## src/rtl/contador_frequencia_parametrizado.sv

```systemverilog
// Parametrised up/down modulo counter stepped by a selectable-rate prescaler tick,
// with a terminal-count pulse and an active-low 7-segment decode of the low nibble.
module contador_frequencia_parametrizado #(
  parameter int unsigned LARGURA = 8,
  parameter int unsigned MODULO  = 256,
  parameter int unsigned DIV0    = 50_000_000,
  parameter int unsigned DIV1    = 25_000_000,
  parameter int unsigned DIV2    = 12_500_000,
  parameter int unsigned DIV3    = 6_250_000
) (
  input  logic               clock_inicial,
  input  logic               reset,
  input  logic               chave_A,
  input  logic               chave_B,
  input  logic               habilita,
  input  logic               sentido,
  output logic               pulso_selecionado,
  output logic [LARGURA-1:0] S,
  output logic               fim_contagem,
  output logic               a,
  output logic               b,
  output logic               c,
  output logic               d,
  output logic               e,
  output logic               f,
  output logic               g
);

  localparam int unsigned DIV_MAX01 = (DIV0 > DIV1) ? DIV0 : DIV1;
  localparam int unsigned DIV_MAX23 = (DIV2 > DIV3) ? DIV2 : DIV3;
  localparam int unsigned DIV_MAX   = (DIV_MAX01 > DIV_MAX23) ? DIV_MAX01 : DIV_MAX23;
  localparam int unsigned PRE_W     = (DIV_MAX > 1) ? $clog2(DIV_MAX) : 1;
  localparam logic [LARGURA-1:0] S_MAX = LARGURA'(MODULO - 1);

  logic [1:0]         chave;
  logic [1:0]         sel;
  logic [31:0]        div_sel;
  logic [PRE_W-1:0]   pre;
  logic [PRE_W-1:0]   pre_fim;
  logic [LARGURA-1:0] s_prox;
  logic               wrap_c;
  logic [6:0]         seg;

  assign chave = {chave_A, chave_B};

  // Divisor chosen by the registered select, so a switch change is seen one edge late.
  always_comb begin
    div_sel = 32'(DIV0);
    case (sel)
      2'b01:   div_sel = 32'(DIV1);
      2'b10:   div_sel = 32'(DIV2);
      2'b11:   div_sel = 32'(DIV3);
      default: div_sel = 32'(DIV0);
    endcase
    pre_fim = PRE_W'(div_sel - 32'd1);
  end

  // Prescaler: a rate change restarts the period and suppresses that cycle's tick.
  always_ff @(posedge clock_inicial) begin
    if (reset) begin
      sel               <= chave;
      pre               <= '0;
      pulso_selecionado <= 1'b0;
    end else if (chave != sel) begin
      sel               <= chave;
      pre               <= '0;
      pulso_selecionado <= 1'b0;
    end else if (pre == pre_fim) begin
      pre               <= '0;
      pulso_selecionado <= 1'b1;
    end else begin
      pre               <= pre + PRE_W'(1);
      pulso_selecionado <= 1'b0;
    end
  end

  // Next count modulo MODULO in the requested direction, flagging a wrap.
  always_comb begin
    s_prox = S;
    wrap_c = 1'b0;
    if (sentido) begin
      if (S == S_MAX) begin
        s_prox = '0;
        wrap_c = 1'b1;
      end else begin
        s_prox = S + LARGURA'(1);
      end
    end else begin
      if (S == '0) begin
        s_prox = S_MAX;
        wrap_c = 1'b1;
      end else begin
        s_prox = S - LARGURA'(1);
      end
    end
  end

  always_ff @(posedge clock_inicial) begin
    if (reset) begin
      S            <= '0;
      fim_contagem <= 1'b0;
    end else if (pulso_selecionado && habilita) begin
      S            <= s_prox;
      fim_contagem <= wrap_c;
    end else begin
      fim_contagem <= 1'b0;
    end
  end

  // Active-low hex glyphs, bit order abcdefg.
  always_comb begin
    seg = 7'b0000001;
    case (S[3:0])
      4'h0: seg = 7'b0000001;
      4'h1: seg = 7'b1001111;
      4'h2: seg = 7'b0010010;
      4'h3: seg = 7'b0000110;
      4'h4: seg = 7'b1001100;
      4'h5: seg = 7'b0100100;
      4'h6: seg = 7'b0100000;
      4'h7: seg = 7'b0001111;
      4'h8: seg = 7'b0000000;
      4'h9: seg = 7'b0000100;
      4'hA: seg = 7'b0001000;
      4'hB: seg = 7'b1100000;
      4'hC: seg = 7'b0110001;
      4'hD: seg = 7'b1000010;
      4'hE: seg = 7'b0110000;
      4'hF: seg = 7'b0111000;
      default: seg = 7'b0000001;
    endcase
  end

  assign {a, b, c, d, e, f, g} = seg;

endmodule

```

## config.mk

```make
export PLATFORM = asap7
export DESIGN_NAME = contador_frequencia_parametrizado
export DESIGN_NICKNAME = d
export VERILOG_FILES = /design/src/rtl/contador_frequencia_parametrizado.sv
export SDC_FILE = /design/constraint.sdc
export NUM_CORES = 1
export LEC_CHECK = 0
export BUFFER_PORTS_ARGS = -buffer_cell BUFx2_ASAP7_75t_R
export CAP_MARGIN = 20
export CORE_ASPECT_RATIO = 1.75
export CORE_MARGIN = 1
export CORE_UTILIZATION = 50
export CORNER = TC
export CTS_CLUSTER_SIZE = 24
export DETAILED_ROUTE_END_ITERATION = 10
export PLACE_DENSITY = 0.73
export SLEW_MARGIN = 20
export SYNTH_ARGS = -nofsm -noshare
export SYNTH_HDL_FRONTEND = slang
export SYNTH_SLANG_ARGS = --single-unit
export TNS_END_PERCENT = 20
```

## constraint.sdc

```tcl
# times in ps, capacitances in fF
create_clock -name clock_inicial -period 360 [get_ports clock_inicial]
set_input_delay 72 -clock clock_inicial [delete_from_list [all_inputs] [get_ports clock_inicial]]
set_output_delay 72 -clock clock_inicial [all_outputs]
set_load 0.5 [all_outputs]
```

Word-level counts from Yosys, hierarchy flattened

Memories as Yosys holds them, arrays and structs flattened. A register that Yosys moved wholly into a read port is not among the register bits.
Index checks and enable logic that the tools add are counted.

ROM bits: 112
Output and inout bits: 17
Memories kept: 1
Input port bits: 6
Logic and storage cells: 35
Register bits after elaboration: 38

Bitwise operators: 1
Multiplexer cells: 12
Reduce and logical (&&, ||, !) cells: 6
Add/subtract/negate cells: 4
Equality and inequality tests: 6

Memory list:

| memory          | depth | bits a word | read ports | clocked after Yosys merged registers in | write ports | RTL line | text |
|---|---|---|---|---|---|---|---|
| (no name shown) | 16    | 7           | 1          | 1                                       | 0           | 113      | `case (S[3:0])` |

Operator list:

| cell                                                                  | count |
|---|---|
| 26-bit case mux with 3 select lines                                   | 1 |
| 26-bit by 1-bit adder with 26-bit output (second input constant)      | 1 |
| 26-bit == test                                                        | 1 |
| 26-bit by 1-bit subtractor with 26-bit output (second input constant) | 1 |
| 8-bit 2-to-1 mux                                                      | 3 |
| 8-bit by 1-bit adder with 8-bit output (second input constant)        | 1 |
| 8-bit == test (second input constant)                                 | 1 |
| 8-bit logical NOT                                                     | 1 |
| 4-bit 2-to-1 mux                                                      | 2 |
| 8-bit by 1-bit subtractor with 8-bit output (second input constant)   | 1 |
| 2-bit == test (second input constant)                                 | 2 |
| 1-bit 2-to-1 mux                                                      | 4 |
| 2-bit 2-to-1 mux                                                      | 2 |
| 2-bit OR reduction                                                    | 2 |
| 3-bit OR reduction                                                    | 1 |
| 2-bit by 1-bit == test with 1-bit output (second input constant)      | 1 |
| 2-bit inequality test                                                 | 1 |
| 2-bit nonzero test                                                    | 1 |
| 1-bit logical AND                                                     | 1 |
| 1-bit NOT                                                             | 1 |

Logic depth before layout (Yosys ltp)

Gate-level depths: netlist of run 1.

Depth after elaboration: 5
Depth in mapped cells: 9
Mapped depth without buffers: 8

Worst setup path after synthesis of run 1

OpenSTA, ideal clock, no wires.

Path type: register to register
From: reg pre[0]
To: reg pre[25]
Setup time: 14.9 ps
Slack: -6.7 ps
Arrival: 351.8 ps
Data required time: 345.1 ps
Path buffers: 1
Period minus slack after synthesis: 366.7 ps
Cell stages (with the launch flop): 9
Cells stage by stage: DFFHQNx1 > OR4x2 > OR3x1 > BUFx3 > OR5x1 > OR4x1 > NOR2x1 > XNOR2x1 > AND2x4

Cells in the longest elaborated chain, start to end: 2
Elaborated cells on any way between the ends: 3
Those cells by class: add/sub (1); eq/ne (1); reduce/logical (1)

RTL lines:

| what                                                                             | RTL line | text |
|---|---|---|
| start, declared                                                                  | 38       | `logic [PRE_W-1:0] pre;` |
| start signal, assigned                                                           | 72       | `pre <= pre + PRE_W'(1);` |
| branches (longest 2 deep; another with 26-bit by 1-bit adder with 26-bit output) | n/a      |  |

Several ways; the timed one is not identified.
A chain may end at the register's enable or synchronous reset.

Final worst setup path of run 1

From: reg pre[1]
To: reg pre[25]

Same word-level chain as after synthesis.

==> results of run 1 <==
## layout make-up
cell class / instances / area (um2)
clock buffer: 7 / 0.685
inverter: 37 / 1.62
multi-input combinational: 185 / 18.5
sequential: 45 / 13.1
fill: 371 / 25.6
timing repair buffer: 36 / 2.89
tap: 78 / 2.27
clock inverter: 1 / 0.102
## through the flow
stage,utilization,hold slack [ps]
finish,0.605,11.5
global route,0.605,7.45
CTS,0.605,9.31
detailed placement,0.593,64.8
global placement,0.593,64.7
floorplan,-,62.7
## worst max-delay path by stage
stage,startpoint,end,cells after the start
4_1_cts,pre[7],pre[25],7
3_3_place_gp,pre[7],pre[25],7
6_report,pre[1],pre[25],7
5_1_grt,sel[1],pre[16],9
3_5_place_dp,pre[7],pre[25],7
2_1_floorplan,pre[0],pre[25],8
## metal layers
metal  up-vias  GRT usage  share of wire
M6           0          0              0
M2        1277      0.123           0.34
M7           -          0              0
M4          17     0.0181          0.045
M3          70      0.185           0.59
M5           0     0.0256          0.026
M1        1002          -              -
## state kept, by name, summed over array words and instances, names as in the netlist
register,cells
pulso_selecionado,1
fim_contagem,1
seg,7
pre,26
sel,2
S,8
## cell families (layout without fill, tap and decap cells)
logic type	count (synthesis)	in the layout	share of synthesized area
xor gates and xnor gates	13	13	0.0621
and+or+nand+nor	128	128	0.343
DFF	45	45	0.388
AOI/OAI and AO/OA	44	44	0.143
buffers and inverters	44	81	0.0634
## power by group through the flow
stage	sequential [W]	combinational, W	clock [W]
3_3_place_gp	0.000155	0.0000124	0
3_5_place_dp	0.000155	0.0000124	0
5_1_grt	0.000148	0.0000131	0.0000875
4_1_cts	0.000148	0.0000125	0.0000834
2_1_floorplan	0.000154	0.00000978	0
6_report	0.000148	0.0000124	0.0000817
## synth_stat cells
| cell | number |
|---|---|
| OR5x1 | 4 |
| AO22x1 | 3 |
| XOR2x2 | 4 |
| OR4x2 | 1 |
| OR2x2 | 9 |
| INVx1 | 37 |
| OAI21x1 | 7 |
| AO21x1 | 15 |
| AO221x1 | 1 |
| AND4x1 | 3 |
| OA21x2 | 4 |
| NOR2x1 | 8 |
| NAND2x1 | 27 |
| AND2x4 | 1 |
| BUFx2 | 6 |
| XNOR2x2 | 8 |
| AOI211x1 | 2 |
| BUFx3 | 1 |
| AND5x1 | 2 |
| AND3x1 | 29 |
| AOI21x1 | 2 |
| XNOR2x1 | 1 |
| OA211x2 | 6 |
| AND2x2 | 17 |
| OR4x1 | 7 |
| OR3x1 | 20 |
| AO32x1 | 4 |
| DFFHQNx1 | 45 |
==> reports/qor.csv, run 1 <==
stage,metric,value,unit
placed_design,GP Congestion,0.546,
sta,slew at the pin closest to its max-slew limit,75.4,ps
drt,DR WL/cell,1.50,um
final_layout,most frequent cells in the layout,"DFFHQNx1, INVx1, AND3x1",
global_route,pin count of the biggest net entering global routing,27,
critical_path,R2R setup slack,30,ps
clock_tree,clock latency at the later pin of the worst-skew pair,58,ps
outcome,status,completed,
floorplanning,row count,39,
logic_synthesis,Synth area leaders,"DFFHQNx1, AND3x1, NAND2x1",
power_and_ir_drop,maximum resistive drop on vdd,1.64,mV
critical_path,Buffers & Inverters on Critical Path,0,
critical_path,Worst setup EP type,register,
min_path,worst min path class,input port to register,
critical_path,RR Endpoint,pre[25],
critical_path,"Req. time, crit path",407,ps
critical_path,worst r2r path cells,7,
sta,RSZ-0062 raised after global routing,no,
floorplanning,core footprint,64.8,um2
drt,1st-iter DRT viols,42,
critical_path,WS Path Type,register to register,
power_and_ir_drop,Pwr Total,0.000242,W
min_path,min-delay src,chave_B,
critical_path,slowest CP cell,DFFHQNx1,
sta,Final period util,0.916,
power_and_ir_drop,P_leak,37.4,nW
clock_tree,CTS Sinks,45,
sta,Final Max Slew Viols,0,
drt,Remaining DRCs,0,
drt,DRT Pass-1 Iters,2,
run,MaxCap Viol Count,0,
final_layout,nets@finish,316,
floorplanning,die area,106,um2
power_and_ir_drop,switching power,0.0000565,W
final_layout,Post-Layout Cell Count,389,
logic_synthesis,synthesized area per cell,0.123,um2
drt,Antenna Nets Post-Route,0,
final_layout,antenna cells,0,
final_layout,synth-to-layout area growth,16.0,%
critical_path,Top delay family on crit path,simple AND/OR/NAND/NOR gates,
power_and_ir_drop,PD cells,6170,mW/mm2
clock_tree,Max H-tree Level,2,
critical_path,CP startpoint kind,register,
power_and_ir_drop,clock group share of total power,0.338,
logic_synthesis,Cell variety after synth,28,
sta,Setup Total Neg Slack,0,ps
clock_tree,Root Driver,BUFx2,
power_and_ir_drop,Switching Fraction,0.234,
critical_path,Reg2Reg Launch Point,pre[1],
sta,worst-case clock skew,6.37,ps
sta,final worst slack,30.1,ps
drt,DR WL M3,345,um
power_and_ir_drop,sequential power share,0.611,
drt,M2 wire length,195,um
sta,Final Hold Vio Count,0,
clock_tree,"Reg clk slew, reported paths",43,ps
clock_tree,CTS max path bufs,2,
final_layout,share of post-route cells with drive strength above 1,0.302,
global_route,vias in the first global route,2310,
clock_tree,Inserted Clock Buffers,5,
critical_path,Worst EP arrival,377,ps
clock_tree,post-CTS setup repair buffer count,0,
logic_synthesis,Post-Syn Area,33.8,um2
floorplanning,Die Width,8.21,um
drt,Vias,2366,
placed_design,dpl cells,381,
drt,Avg Vias per Cell,6.08,
global_route,first-pass GRT wire length,989,um
final_layout,"commonest non-fill, non-tap cell in the layout",DFFHQNx1,
sta,minimum clock period after layout,330,ps
sta,Slew HR,0.764,
placed_design,Port Buffer Count,22,
critical_path,crit path max fanout,4,
min_path,worst hold stages,1,
critical_path,critical-path cell list,"OR4x2, OR3x1, OR5x1, OR4x1, NOR2x1, XNOR2x1, AND2x4",
sta,endpoints failing setup,0,
sta,Max Clock Freq,3030,MHz
logic_synthesis,sequential area share after synthesis,0.388,
logic_synthesis,Synth area leader,DFFHQNx1,
global_route,Overflow after GRT,0,
drt,DR WL M4,26,um
final_layout,final instance area,39.2,um2
critical_path,"slowest stage delay, CP",72,ps
floorplanning,I/O pin cnt,23,
clock_tree,post-cts repair resize count,0,
floorplanning,Starting Density,0.521,
drt,Routed WL,582,um
logic_synthesis,flop and latch count out of synthesis,45,
power_and_ir_drop,Comb pwr share,0.051,
floorplanning,die height,12.9,um
placed_design,hpwl dp,462,um
clock_tree,CTS tree,built,
global_route,GRT Util Overall,0.0736,
power_and_ir_drop,internal power,0.000185,W
min_path,hold worst-path end,sel[0],
logic_synthesis,Mapped Nets,280,
logic_synthesis,Synth Instances,274,
logic_synthesis,top-area cell type share of the netlist area,0.388,
placed_design,DP Area,38.4,um2
placed_design,pre-CTS setup slack,37.1,ps
clock_tree,cts hold-fix bufs,0,
logic_synthesis,synthesis warning total,1,
(Power assumes the default switching activity.)
==> inputs of run 2 (changes only) <==
==> constraint.sdc (replaced) <==
# times in ps, capacitances in fF
create_clock -name clock_inicial -period 360 [get_ports clock_inicial]
set_input_delay 54 -clock clock_inicial [delete_from_list [all_inputs] [get_ports clock_inicial]]
set_output_delay 54 -clock clock_inicial [all_outputs]
set_load 0.5 [all_outputs]
==> reports/qor.csv, run 2 (synthesis gave the netlist of run 1 again) <==
stage,metric,value,unit,change
floorplanning,Die Width,8.21,um,unchanged
placed_design,DP Area,38.5,um2,was 38.4 um2
critical_path,critical-path cell list,"INVx1, OR3x1, OA211x2, AOI211x1, AND5x1, NOR2x1, BUFx6f, OA211x2",,"was OR4x2, OR3x1, OR5x1, OR4x1, NOR2x1, XNOR2x1, AND2x4"
final_layout,"commonest non-fill, non-tap cell in the layout",DFFHQNx1,,unchanged
sta,worst-case clock skew,6.60,ps,was 6.37 ps
run,MaxCap Viol Count,0,,unchanged
final_layout,Biggest register,pre,,unchanged
global_route,pin count of the biggest net entering global routing,27,,unchanged
drt,Remaining DRCs,0,,unchanged
placed_design,GP Congestion,0.533,,was 0.546
clock_tree,post-cts repair resize count,0,,unchanged
critical_path,CP startpoint kind,register,,unchanged
sta,Final period util,0.958,,was 0.916
floorplanning,die height,12.9,um,unchanged
critical_path,"Req. time, crit path",415,ps,was 407 ps
sta,worst hold slack,11.9,ps,was 11.5 ps
drt,DR WL/cell,1.46,um,was 1.50 um
critical_path,Worst setup EP type,register,,unchanged
power_and_ir_drop,clock group share of total power,0.303,,was 0.338
drt,1st-iter DRT viols,46,,was 42
floorplanning,row count,39,,unchanged
power_and_ir_drop,switching power,0.0000542,W,was 0.0000565 W
final_layout,share of post-route cells with drive strength above 1,0.309,,was 0.302
clock_tree,CTS Sinks,45,,unchanged
power_and_ir_drop,P_leak,37.6,nW,was 37.4 nW
clock_tree,clock latency at the later pin of the worst-skew pair,56,ps,was 58 ps
final_layout,most frequent cells in the layout,"DFFHQNx1, INVx1, BUFx2",,"was DFFHQNx1, INVx1, AND3x1"
final_layout,Final Util,0.606,,was 0.605
power_and_ir_drop,Switching Fraction,0.236,,was 0.234
critical_path,Crit path top cell by count,OA211x2,,
sta,slew at the pin closest to its max-slew limit,72.7,ps,was 75.4 ps
clock_tree,"Reg clk slew, reported paths",41,ps,was 43 ps
power_and_ir_drop,Pwr Total,0.000230,W,was 0.000242 W
drt,M2 wire length,192,um,was 195 um
sta,minimum clock period after layout,345,ps,was 330 ps
power_and_ir_drop,sequential power share,0.643,,was 0.611
critical_path,Worst EP arrival,400,ps,was 377 ps
sta,Final Max Slew Viols,0,,unchanged
power_and_ir_drop,PD cells,5860,mW/mm2,was 6170 mW/mm2
final_layout,max reg flops,26,,unchanged
power_and_ir_drop,maximum resistive drop on vdd,1.41,mV,was 1.64 mV
final_layout,antenna cells,0,,unchanged
drt,DR WL M4,33,um,was 26 um
critical_path,"slowest stage delay, CP",85,ps,was 72 ps
final_layout,nets@finish,319,,was 316
critical_path,slowest CP cell,DFFHQNx1,,unchanged
clock_tree,CTS max path bufs,2,,unchanged
global_route,GRT Util Overall,0.0701,,was 0.0736
critical_path,crit path max fanout,26,,was 4
floorplanning,core footprint,64.8,um2,unchanged
sta,Max Clock Freq,2900,MHz,was 3030 MHz
placed_design,hpwl dp,453,um,was 462 um
sta,endpoints failing setup,0,,unchanged
sta,Slew HR,0.773,,was 0.764
critical_path,WS Path Type,register to register,,unchanged
power_and_ir_drop,Comb pwr share,0.055,,was 0.051
drt,Avg Vias per Cell,6.11,,was 6.08
placed_design,Port Buffer Count,22,,unchanged
floorplanning,die area,106,um2,unchanged
min_path,worst min path class,input port to register,,unchanged
global_route,first-pass GRT wire length,958,um,was 989 um
final_layout,synth-to-layout area growth,16.3,%,was 16.0%
drt,Routed WL,573,um,was 582 um
global_route,vias in the first global route,2282,,was 2310
clock_tree,Root Driver,BUFx2,,unchanged
sta,RSZ-0062 raised after global routing,no,,unchanged
clock_tree,Max H-tree Level,2,,unchanged
global_route,Overflow after GRT,0,,unchanged
drt,DR WL M3,334,um,was 345 um
drt,Antenna Nets Post-Route,0,,unchanged
floorplanning,I/O pin cnt,23,,unchanged
sta,Final Hold Vio Count,0,,unchanged
power_and_ir_drop,internal power,0.000176,W,was 0.000185 W
clock_tree,CTS tree,built,,unchanged
clock_tree,Inserted Clock Buffers,5,,unchanged
outcome,status,completed,,unchanged
drt,Vias,2396,,was 2366
drt,DRT Pass-1 Iters,2,,unchanged
final_layout,final instance area,39.3,um2,was 39.2 um2
floorplanning,Starting Density,0.521,,unchanged
run 2: cell types whose count changed in the layout (fill, tap and decap cells not counted):
cell    delta
BUFx2      +3
BUFx10     -1
BUFx3      +1
INVx5      -1
INVx3      +1
run 2: stage by stage:
step / std cells / setup WS, ps / TNS [ps]
floorplan: 274 / -3.99 / -3.99
global placement: 382 / 24.4 / 0
detailed placement: 382 / 20.1 / 0
CTS: 392 / 14.9 / 0
global route: 392 / 3.47 / 0
finish: 392 / 15.2 / 0
run 2: worst paths after layout:
check	from	end	slack (ps)	depth (start not counted)
worst max-delay path	sel[1]	pre[16]	15	8
worst max register to register	sel[1]	pre[16]	15	8
worst min-delay path	chave_B	sel[0]	12	2
worst min register to register	pre[3]	pre[3]	64	2
run 2: worst max-delay path, delay by kind of cell, from the launching register on:
| kind | cells | cell delay, ps |
|---|---|---|
| simple gates | 3 | 95 |
| compound gates | 3 | 96 |
| buf+inv | 2 | 62 |
| flops | 1 | 85 |
run 2: layout make-up:
type	instances	area [um2]
Multi-Input combinational cell	185	18.5
Clock buffer	7	0.554
Clock inverter	1	0.0729
Fill cell	378	25.5
Sequential cell	45	13.1
Timing Repair Buffer	39	3.12
Inverter	37	1.62
Tap cell	78	2.27
run 2: layer usage:
metal	vias to the layer above	part of all wire	track usage
M3	79	0.58	0.173
M5	0	0.023	0.0244
M4	16	0.058	0.0209
M7	-	0	0
M1	1007	-	-
M6	0	0	0
M2	1294	0.34	0.118
run 2: power by group through the flow:
stage	Clock [W]	Sequential [W]	Combinational [W]
5_1_grt	0.0000747	0.000148	0.0000131
3_3_place_gp	0	0.000155	0.0000122
2_1_floorplan	0	0.000154	0.00000978
4_1_cts	0.0000712	0.000148	0.0000126
6_report	0.0000697	0.000148	0.0000126
3_5_place_dp	0	0.000155	0.0000122
run 2: timing repair:
item,CTS,global route
hold endpoints to repair,2,0
hold buffers,2,0
setup buffers,0,0
==> inputs of run 3 (changes only) <==
--- a/config.mk
+++ b/config.mk
@@ -13,7 +13,7 @@
 export CORNER = TC
 export CTS_CLUSTER_SIZE = 24
 export DETAILED_ROUTE_END_ITERATION = 10
-export PLACE_DENSITY = 0.73
+export PLACE_DENSITY = 0.71
 export SLEW_MARGIN = 20
 export SYNTH_ARGS = -nofsm -noshare
 export SYNTH_HDL_FRONTEND = slang
==> constraint.sdc (replaced) <==
# times in ps, capacitances in fF
create_clock -name clock_inicial -period 320 [get_ports clock_inicial]
set_input_delay 48 -clock clock_inicial [delete_from_list [all_inputs] [get_ports clock_inicial]]
set_output_delay 48 -clock clock_inicial [all_outputs]
set_load 0.5 [all_outputs]
==> reports/qor.csv, run 3 (synthesis gave the netlist of run 1 again) <==
stage,metric,value,unit,change
outcome,status,completed,,unchanged
sta,slew at the pin closest to its max-slew limit,71.1,ps,was 72.7 ps
final_layout,max reg flops,26,,unchanged
run,MaxCap Viol Count,0,,unchanged
global_route,pin count of the biggest net entering global routing,16,,was 27
floorplanning,die height,12.9,um,unchanged
critical_path,"Req. time, crit path",367,ps,was 415 ps
clock_tree,"Reg clk slew, reported paths",42,ps,was 41 ps
sta,endpoints failing setup,0,,unchanged
final_layout,Fillers,371,,was 378
clock_tree,CTS tree,built,,unchanged
final_layout,most frequent cells in the layout,"DFFHQNx1, INVx1, BUFx3",,"was DFFHQNx1, INVx1, BUFx2"
critical_path,Buffers & Inverters on Critical Path,0,,was 2
drt,DR WL M3,350,um,was 334 um
drt,Antenna Nets Post-Route,0,,unchanged
critical_path,crit path max fanout,3,,was 26
floorplanning,Die Width,8.21,um,unchanged
clock_tree,Max H-tree Level,2,,unchanged
drt,Avg Vias per Cell,5.89,,was 6.11
final_layout,synth-to-layout area growth,20.7,%,was 16.3%
sta,minimum clock period after layout,316,ps,was 345 ps
placed_design,pre-CTS setup slack,9.26,ps,was 20.1 ps
clock_tree,clock latency at the later pin of the worst-skew pair,57,ps,was 56 ps
placed_design,GP Congestion,0.539,,was 0.533
final_layout,nets@finish,335,,was 319
critical_path,"slowest stage delay, CP",61,ps,was 85 ps
floorplanning,I/O pin cnt,23,,unchanged
power_and_ir_drop,P_leak,40.8,nW,was 37.6 nW
drt,uppermost routed layer,M5,,unchanged
power_and_ir_drop,PD cells,6550,mW/mm2,was 5860 mW/mm2
critical_path,critical-path cell list,"OR4x1, OR3x1, OR5x1, OR4x1, NOR2x1, XNOR2x1, AND2x4",,"was INVx1, OR3x1, OA211x2, AOI211x1, AND5x1, NOR2x1, BUFx6f, OA211x2"
global_route,Overflow after GRT,0,,unchanged
clock_tree,post-cts repair resize count,0,,unchanged
sta,RSZ-0062 raised after global routing,yes,,was no
drt,M2 wire length,195,um,was 192 um
sta,worst hold slack,5.11,ps,was 11.9 ps
final_layout,share of post-route cells with drive strength above 1,0.342,,was 0.309
clock_tree,Root Driver,BUFx2,,unchanged
global_route,vias in the first global route,2372,,was 2282
sta,final worst slack,3.50,ps,was 15.2 ps
sta,Final Max Slew Viols,0,,unchanged
floorplanning,die area,106,um2,unchanged
drt,DR WL/cell,1.46,um,about the same
final_layout,"commonest non-fill, non-tap cell in the layout",DFFHQNx1,,unchanged
clock_tree,CTS Sinks,45,,unchanged
critical_path,Crit path top cell by count,OR4x1,,was OA211x2
placed_design,hpwl dp,474,um,was 453 um
global_route,GRT Util Overall,0.0726,,was 0.0701
floorplanning,row count,39,,unchanged
critical_path,CP startpoint kind,register,,unchanged
drt,Routed WL,594,um,was 573 um
sta,worst-case clock skew,6.56,ps,was 6.60 ps
critical_path,slowest CP cell,DFFHQNx1,,unchanged
global_route,first-pass GRT wire length,984,um,was 958 um
critical_path,Top delay family on crit path,simple AND/OR/NAND/NOR gates,,was compound AO/OA/AOI/OAI gates
drt,Vias,2405,,was 2396
sta,Slew HR,0.778,,was 0.773
critical_path,Worst setup EP type,register,,unchanged
power_and_ir_drop,Pwr Total,0.000267,W,was 0.000230 W
min_path,worst min path class,input port to register,,unchanged
drt,DRT Pass-1 Iters,3,,was 2
placed_design,Port Buffer Count,22,,unchanged
sta,Max Clock Freq,3160,MHz,was 2900 MHz
sta,Final Hold Vio Count,0,,unchanged
sta,Final period util,0.989,,was 0.958
clock_tree,Inserted Clock Buffers,5,,unchanged
critical_path,Worst EP arrival,363,ps,was 400 ps
floorplanning,core footprint,64.8,um2,unchanged
final_layout,antenna cells,0,,unchanged
drt,DR WL M4,33,um,unchanged
drt,1st-iter DRT viols,29,,was 46
critical_path,WS Path Type,register to register,,unchanged
clock_tree,CTS max path bufs,2,,unchanged
floorplanning,Starting Density,0.521,,unchanged
power_and_ir_drop,maximum resistive drop on vdd,2.28,mV,was 1.41 mV
final_layout,Biggest register,pre,,unchanged
drt,Remaining DRCs,0,,unchanged
## run 3: per-stage QoR
stage | utilization | cells | TNS, ps | area (um2)
finish | 0.629 | 408 | 0 | 40.8
global route | 0.629 | 408 | -3.43 | 40.8
CTS | 0.628 | 407 | 0 | 40.7
detailed placement | 0.614 | 397 | 0 | 39.8
global placement | 0.614 | 397 | 0 | 39.8
floorplan | - | 274 | -97.2 | 33.8
## run 3: path summary, 6_finish.rpt
check             startpoint       to  slack (ps)  cells past startpoint
hold / removal       chave_B   sel[0]           5                      2
setup reg to reg      pre[7]  pre[25]           4                      7
hold reg to reg      pre[20]  pre[20]          63                      2
setup / recovery      pre[7]  pre[25]           4                      7
## run 3: layout make-up
type	count	area, um2	area share
Clock inverter	2	0.146	0.00358
Multi-Input combinational cell	185	18.5	0.454
Tap cell	78	2.27	0.0558
Timing Repair Buffer	55	4.52	0.111
Sequential cell	45	13.1	0.322
Clock buffer	6	0.569	0.0139
Inverter	37	1.62	0.0397
## run 3: metal layers
metal / vias up / GRT usage
M1: 1039 / -
M2: 1253 / 0.124
M3: 92 / 0.181
M4: 21 / 0.0201
M5: 0 / 0.0232
M6: 0 / 0
M7: - / 0
## run 3: what timing repair did
action | 4_1_cts | 5_1_grt
hold buffers | 2 | 0
endpoints found under the hold margin | 2 | 0
setup endpoints to repair | 0 | 2
setup buffers | 0 | 1
## run 3: where the power goes
| part | internal [W] | switching (W) | total [W] |
|---|---|---|---|
| registers | 0.000165 | 0.000000794 | 0.000166 |
| clock network | 0.0000316 | 0.0000542 | 0.0000859 |
| logic | 0.00000748 | 0.00000784 | 0.0000153 |
| total | 0.000204 | 0.0000629 | 0.000267 |
